[config.mk]
export PLATFORM = asap7
export DESIGN_NAME = conv_sequencer
export DESIGN_NICKNAME = d
export VERILOG_FILES = /design/src/rtl/conv_sequencer.sv
export SDC_FILE = /design/constraint.sdc
export NUM_CORES = 1
export LEC_CHECK = 0
export BUFFER_PORTS_ARGS = -buffer_cell BUFx2_ASAP7_75t_R
export CORE_UTILIZATION = 45
export CORNER = BC
export CTS_CLUSTER_DIAMETER = 10
export DETAILED_ROUTE_END_ITERATION = 10
export PLACE_DENSITY_LB_ADDON = 0.1
export RECOVER_POWER = 50
export SLEW_MARGIN = 20
export SYNTH_ARGS = -nofsm -noshare
export SYNTH_HDL_FRONTEND = slang
export SYNTH_SLANG_ARGS = --single-unit
[constraint.sdc]
# times in ps, capacitances in fF
create_clock -name clk -period 670 [get_ports clk]
set_input_delay 67 -clock clk [delete_from_list [all_inputs] [get_ports clk]]
set_output_delay 67 -clock clk [all_outputs]
set_load 5 [all_outputs]
[src/rtl/conv_sequencer.sv]
// Raster-order controller for the load/shift/convolve datapath: handshakes each
// unit in turn and writes every 16-bit convolution result to a result RAM.
module conv_sequencer #(
   parameter int IMAGE_WIDTH  = 128,
   parameter int IMAGE_HEIGHT = 128,
   parameter int FILTER_SIZE  = 3,
   parameter int OUT_W        = IMAGE_WIDTH - FILTER_SIZE + 1,
   parameter int OUT_H        = IMAGE_HEIGHT - FILTER_SIZE + 1,
   parameter int CNT_W        = 8,
   parameter int ADDR_W       = 14
) (
   input  logic              clk,
   input  logic              rst,
   input  logic              start,
   input  logic              abort,
   output logic              busy,
   output logic              done,
   output logic              load_req,
   output logic [CNT_W-1:0]  load_row,
   input  logic              load_ack,
   output logic              shift_req,
   output logic [CNT_W-1:0]  shift_col,
   input  logic              shift_ack,
   output logic              conv_req,
   input  logic              conv_ack,
   input  logic [15:0]       conv_result,
   output logic              wr_en,
   output logic [ADDR_W-1:0] wr_addr,
   output logic [15:0]       wr_data,
   input  logic              wr_ready,
   output logic [CNT_W-1:0]  out_row,
   output logic [CNT_W-1:0]  out_col
);

   localparam logic [CNT_W-1:0] LAST_COL = CNT_W'(OUT_W - 1);
   localparam logic [CNT_W-1:0] LAST_ROW = CNT_W'(OUT_H - 1);

   typedef enum logic [2:0] {
      S_IDLE,
      S_LOAD,
      S_SHIFT,
      S_CONV,
      S_STORE,
      S_DONE
   } state_t;

   state_t              state_q, state_d;
   logic [CNT_W-1:0]    row_q, row_d;
   logic [CNT_W-1:0]    col_q, col_d;
   logic                busy_q, busy_d;
   logic                done_q, done_d;
   logic                load_req_q, load_req_d;
   logic                shift_req_q, shift_req_d;
   logic                conv_req_q, conv_req_d;
   logic                wr_en_q, wr_en_d;
   logic [ADDR_W-1:0]   wr_addr_q, wr_addr_d;
   logic [15:0]         wr_data_q, wr_data_d;

   // Each req is asserted on entry to its state and dropped on the accepting edge,
   // so an ack seen outside that window can never advance the sequence.
   always_comb begin
      state_d     = state_q;
      row_d       = row_q;
      col_d       = col_q;
      busy_d      = busy_q;
      done_d      = 1'b0;
      load_req_d  = load_req_q;
      shift_req_d = shift_req_q;
      conv_req_d  = conv_req_q;
      wr_en_d     = wr_en_q;
      wr_addr_d   = wr_addr_q;
      wr_data_d   = wr_data_q;

      case (state_q)
         S_IDLE: begin
            if (start && !abort) begin
               state_d    = S_LOAD;
               row_d      = '0;
               col_d      = '0;
               busy_d     = 1'b1;
               load_req_d = 1'b1;
            end
         end
         S_LOAD: begin
            if (load_ack) begin
               state_d     = S_SHIFT;
               load_req_d  = 1'b0;
               shift_req_d = 1'b1;
            end
         end
         S_SHIFT: begin
            if (shift_ack) begin
               state_d     = S_CONV;
               shift_req_d = 1'b0;
               conv_req_d  = 1'b1;
            end
         end
         S_CONV: begin
            if (conv_ack) begin
               state_d    = S_STORE;
               conv_req_d = 1'b0;
               wr_en_d    = 1'b1;
               wr_data_d  = conv_result;
               wr_addr_d  = ADDR_W'(row_q) * ADDR_W'(OUT_W) + ADDR_W'(col_q);
            end
         end
         S_STORE: begin
            if (wr_ready) begin
               wr_en_d = 1'b0;
               if (col_q != LAST_COL) begin
                  state_d     = S_SHIFT;
                  col_d       = col_q + 1'b1;
                  shift_req_d = 1'b1;
               end else if (row_q != LAST_ROW) begin
                  state_d    = S_LOAD;
                  row_d      = row_q + 1'b1;
                  col_d      = '0;
                  load_req_d = 1'b1;
               end else begin
                  state_d = S_DONE;
                  done_d  = 1'b1;
                  busy_d  = 1'b0;
               end
            end
         end
         S_DONE: begin
            state_d = S_IDLE;
         end
         default: begin
            state_d = S_IDLE;
         end
      endcase

      // Abort outranks any ack in the same cycle.
      if (abort && (state_q != S_IDLE)) begin
         state_d     = S_IDLE;
         row_d       = '0;
         col_d       = '0;
         busy_d      = 1'b0;
         done_d      = 1'b0;
         load_req_d  = 1'b0;
         shift_req_d = 1'b0;
         conv_req_d  = 1'b0;
         wr_en_d     = 1'b0;
      end
   end

   always_ff @(posedge clk) begin
      if (!rst) begin
         state_q     <= S_IDLE;
         row_q       <= '0;
         col_q       <= '0;
         busy_q      <= 1'b0;
         done_q      <= 1'b0;
         load_req_q  <= 1'b0;
         shift_req_q <= 1'b0;
         conv_req_q  <= 1'b0;
         wr_en_q     <= 1'b0;
         wr_addr_q   <= '0;
         wr_data_q   <= '0;
      end else begin
         state_q     <= state_d;
         row_q       <= row_d;
         col_q       <= col_d;
         busy_q      <= busy_d;
         done_q      <= done_d;
         load_req_q  <= load_req_d;
         shift_req_q <= shift_req_d;
         conv_req_q  <= conv_req_d;
         wr_en_q     <= wr_en_d;
         wr_addr_q   <= wr_addr_d;
         wr_data_q   <= wr_data_d;
      end
   end

   assign busy      = busy_q;
   assign done      = done_q;
   assign load_req  = load_req_q;
   assign load_row  = row_q;
   assign shift_req = shift_req_q;
   assign shift_col = col_q;
   assign conv_req  = conv_req_q;
   assign wr_en     = wr_en_q;
   assign wr_addr   = wr_addr_q;
   assign wr_data   = wr_data_q;
   assign out_row   = row_q;
   assign out_col   = col_q;

endmodule
==> summary.txt <==
Placed design
  • Placed cell count: 642
  • Post-DP Area: 66.8 µm²
  • Port bufs: 91
  • Pre-CTS WS: 36.3 ps
  • Hpwl dp: 954 µm
  • Final Wtd Congestion: 0.562

Route
  • Drt wl/cell: 1.87 µm
  • Vias/cell: 6.84
  • DRT iter0 DRCs: 99
  • Routed wl M4: 102 µm
  • Routed vias: 4,449
  • M3 WL: 575 µm
  • Wl on M2: 487 µm
  • Remaining DRCs: 0
  • Final wirelength: 1.21 mm
  • First-pass iteration count of the detailed router: 4
  • Antenna viol nets, final: 0

Setup path
  • Critical path required time: 710 ps
  • Flop2flop setup slack: 30 ps
  • Slowest stage cell, crit path: FAx1
  • Arrival @ worst endpoint: 679 ps
  • Worst-path maximum fanout: 11
  • Worst Setup Start Kind: flop
  • Slowest cell delay on critical path: 138 ps
  • Worst reg2reg startpoint: load_row[2]$_SDFFE_PP0P_
  • CP Cell Sequence: BUFx3 -> INVx1 -> FAx1 -> FAx1 -> INVx1 -> FAx1 -> INVx1 -> OA21x2 -> AND5x1 -> OR5x1 -> NAND3x1 -> XNOR2x2 -> AND4x1 -> AND3x1 -> OR3x1
  • Worst setup path category: flop to flop
  • Cells on worst reg2reg path: 15
  • Reg-to-Reg End: wr_addr[13]$_SDFFE_PN0P_
  • Worst setup EP type: flop

Yosys
  • Async S/R FF share, synth: 0%
  • Synth area leaders: DFFHQNx1 (26%), FAx1 (6.7%), OA211x2 (5.9%)
  • Largest area contributor in the netlist: DFFHQNx1
  • Cells after synthesis: 505
  • Net Count, Synth: 549
  • Sequential fraction of the synthesis area: 26.3%
  • Ys flop type: DFFHQNx1
  • Synth unique cells: 46
  • Synth top area share: 26.3%
  • Flops & latches, synth: 55
  • Mapped Avg Cell Area: 0.121 µm²
  • Mapped Area: 60.9 µm²
  • Yosys warning total: 1

Floorplan
  • Die width: 13.6 µm
  • Core Area: 131 µm²
  • Die ar.: 186 µm²
  • Initial Utilization: 46.5%
  • Num rows: 42
  • I/O pins: 92
  • Die Ht: 13.6 µm

Pwr
  • Max VDD drop: 2.02 mV
  • PwrDens: 5510 nW/µm²
  • Total power: 374 µW
  • Leakage: 47.8 nW

STA
  • Count of final max-slew check failures: 0
  • Worst Max-Slew Pin Slew: 178 ps
  • RSZ-0062 raised after global routing: false
  • Hold Fails Final Rpt: 0
  • Final WS setup: 30.5 ps
  • Hold WS: 30.1 ps
  • Final Cycle Share: 95.4%
  • Slew margin rel.: 44.3%
  • Min cycle time layout: 640 ps
  • Clock Skews: 3.47 ps
  • Final setup fails: 0
  • Highest Clock Rate: 1.56 GHz
  • Setup TNS: 0 ps

Final layout
  • Diodes inserted: 0
  • Area Growth Syn to Fin: 11.5%
  • Design area: 67.9 µm²
  • Fill cells: 719
  • Final Util: 51.8%
  • Final Non-Filler Cells: 650
  • Share of cells above drive strength 1: 39.9%
  • Nets: 609

Clock tree
  • TritonCTS clock tree: built
  • Gates resized, CTS repair: 0
  • Clock sink count: 55
  • CTS root buf: BUFx4
  • Max Root-Sink Buffers: 2
  • H-tree Lvls: 2
  • Skew-Pair Late Insertion Delay: 47 ps
  • Count of hold-fix buffers inserted at cts: 0
  • CTS buffer count: 5
  • Post-CTS setup buffers: 0
  • Clock transition at path regs: 24 ps

Global routing
  • First-pass GRT wire length: 1.95 mm
  • Grt total ovfl: 0
  • Total track usage: 8.20%
  • Largest net degree at the start of global routing: 32
  • Vias in the first global route: 4,133

Min path
  • HP Class: primary input to flop
  • Hold path endpoint: done$_SDFF_PP0_
  • Hold depth: 2
  • Min-delay src: wr_ready

Status
  • Status: finished, final reports clean

Flow run
  • Number of max-cap violations: 0
## registers in the layout, summed over array words and instances (netlist names)
signal	count
load_row	8
load_req	1
out_col	8
done	1
state_q	3
wr_data	16
busy	1
conv_req	1
wr_en	1
shift_req	1
wr_addr	14
## where the power goes
| part | switching (mW) | total [mW] | internal, mW |
|---|---|---|---|
| registers | 0.0129 | 0.154 | 0.141 |
| logic | 0.0839 | 0.150 | 0.0656 |
| clock network | 0.0457 | 0.0707 | 0.0249 |
| total | 0.143 | 0.374 | 0.231 |
## cell usage after synthesis (3+ instances only)
cell type	count
INVx1	82
DFFHQNx1	55
AO21x1	37
BUFx2	34
OA211x2	31
NAND2x1	27
AND3x1	26
AND2x2	24
FAx1	20
OR3x1	17
XNOR2x2	17
OA21x2	16
OAI21x1	13
NOR2x1	11
OR2x2	9
AND4x1	7
XOR2x2	7
AO221x1	6
AOI21x1	5
BUFx6f	5
MAJx2	5
OR4x1	5
OR5x1	5
INVx2	4
XNOR2x1	4
AOI211x1	3
NAND3x1	3
NOR3x1	3
## cell families (layout without fill, tap and decap cells)
family,after synthesis,after routing,synth area share (%)
buffers and inverters,126,187,11.7
XOR/XNOR,29,29,7.76
flip-flops,55,55,26.3
AO/OA/AOI/OAI,125,125,23.7
adder cells (fa/ha/maj),25,25,7.78
AND/OR/NAND/NOR,145,145,22.7
## layer usage
| metal | part of all wire (%) | vias up | GRT usage (%) |
|---|---|---|---|
| M1 | - | 1753 | - |
| M2 | 40 | 2428 | 18.4 |
| M3 | 47 | 223 | 16.0 |
| M4 | 8.4 | 45 | 2.93 |
| M5 | 4.0 | 0 | 2.70 |
| M6 | 0 | 0 | 0 |
| M7 | 0 | - | 0 |
## layout by cell type, fill, tap and decap left out, types with 2 or more instances in the layout
master / Yosys / layout
AND2x2: 24 / 24
AND3x1: 26 / 26
AND4x1: 7 / 7
AND5x1: 2 / 2
AO211x2: 2 / 2
AO21x1: 37 / 37
AO221x1: 6 / 6
AO32x1: 2 / 2
AOI211x1: 3 / 3
AOI21x1: 5 / 5
BUFx2: 34 / 91
BUFx4: 0 / 5
DFFHQNx1: 55 / 55
FAx1: 20 / 20
INVx1: 82 / 84
INVx2: 4 / 2
MAJx2: 5 / 5
NAND2x1: 27 / 27
NAND3x1: 3 / 3
NOR2x1: 11 / 11
NOR3x1: 3 / 3
OA211x2: 31 / 31
OA21x2: 16 / 16
OA22x2: 2 / 2
OA31x2: 2 / 2
OAI21x1: 13 / 13
OAI22x1: 2 / 2
OR2x2: 9 / 9
OR3x1: 17 / 17
OR4x1: 5 / 5
OR5x1: 5 / 5
XNOR2x1: 4 / 4
XNOR2x2: 17 / 17
XOR2x2: 7 / 7
## worst max-delay path by stage
stage                               endpoint                startpoint  slack (ps)  cells after the start
finish              wr_addr[13]$_SDFFE_PN0P_  load_row[2]$_SDFFE_PP0P_          30                     15
global route        wr_addr[12]$_SDFFE_PN0P_  load_row[2]$_SDFFE_PP0P_           6                     15
CTS                 wr_addr[13]$_SDFFE_PN0P_  load_row[3]$_SDFFE_PP0P_          38                     14
detailed placement  wr_addr[13]$_SDFFE_PN0P_  load_row[3]$_SDFFE_PP0P_          36                     14
global placement    wr_addr[13]$_SDFFE_PN0P_  load_row[3]$_SDFFE_PP0P_          45                     14
floorplan           wr_addr[13]$_SDFFE_PN0P_  load_row[3]$_SDFFE_PP0P_          79                     18
## critical path: cells and delay by family, from the launching register on
| family | cells | cell delay, ps |
|---|---|---|
| xor gates and xnor gates | 1 | 24 |
| DFF | 1 | 37 |
| and+or+nand+nor | 6 | 130 |
| AOI/OAI and AO/OA | 1 | 29 |
| adders and majority gates | 3 | 298 |
| buffers and inverters | 4 | 109 |
## layout make-up
class / count / area [µm²] / area share [%]
Multi-Input combinational cell: 324 / 37.7 / 55.6
Timing Repair Buffer: 92 / 6.72 / 9.90
Clock inverter: 2 / 0.452 / 0.666
Tap cell: 84 / 2.45 / 3.61
Clock buffer: 6 / 0.627 / 0.923
Sequential cell: 55 / 16.0 / 23.6
Inverter: 87 / 3.86 / 5.69
Note: power is estimated with default switching activity, not from simulation.
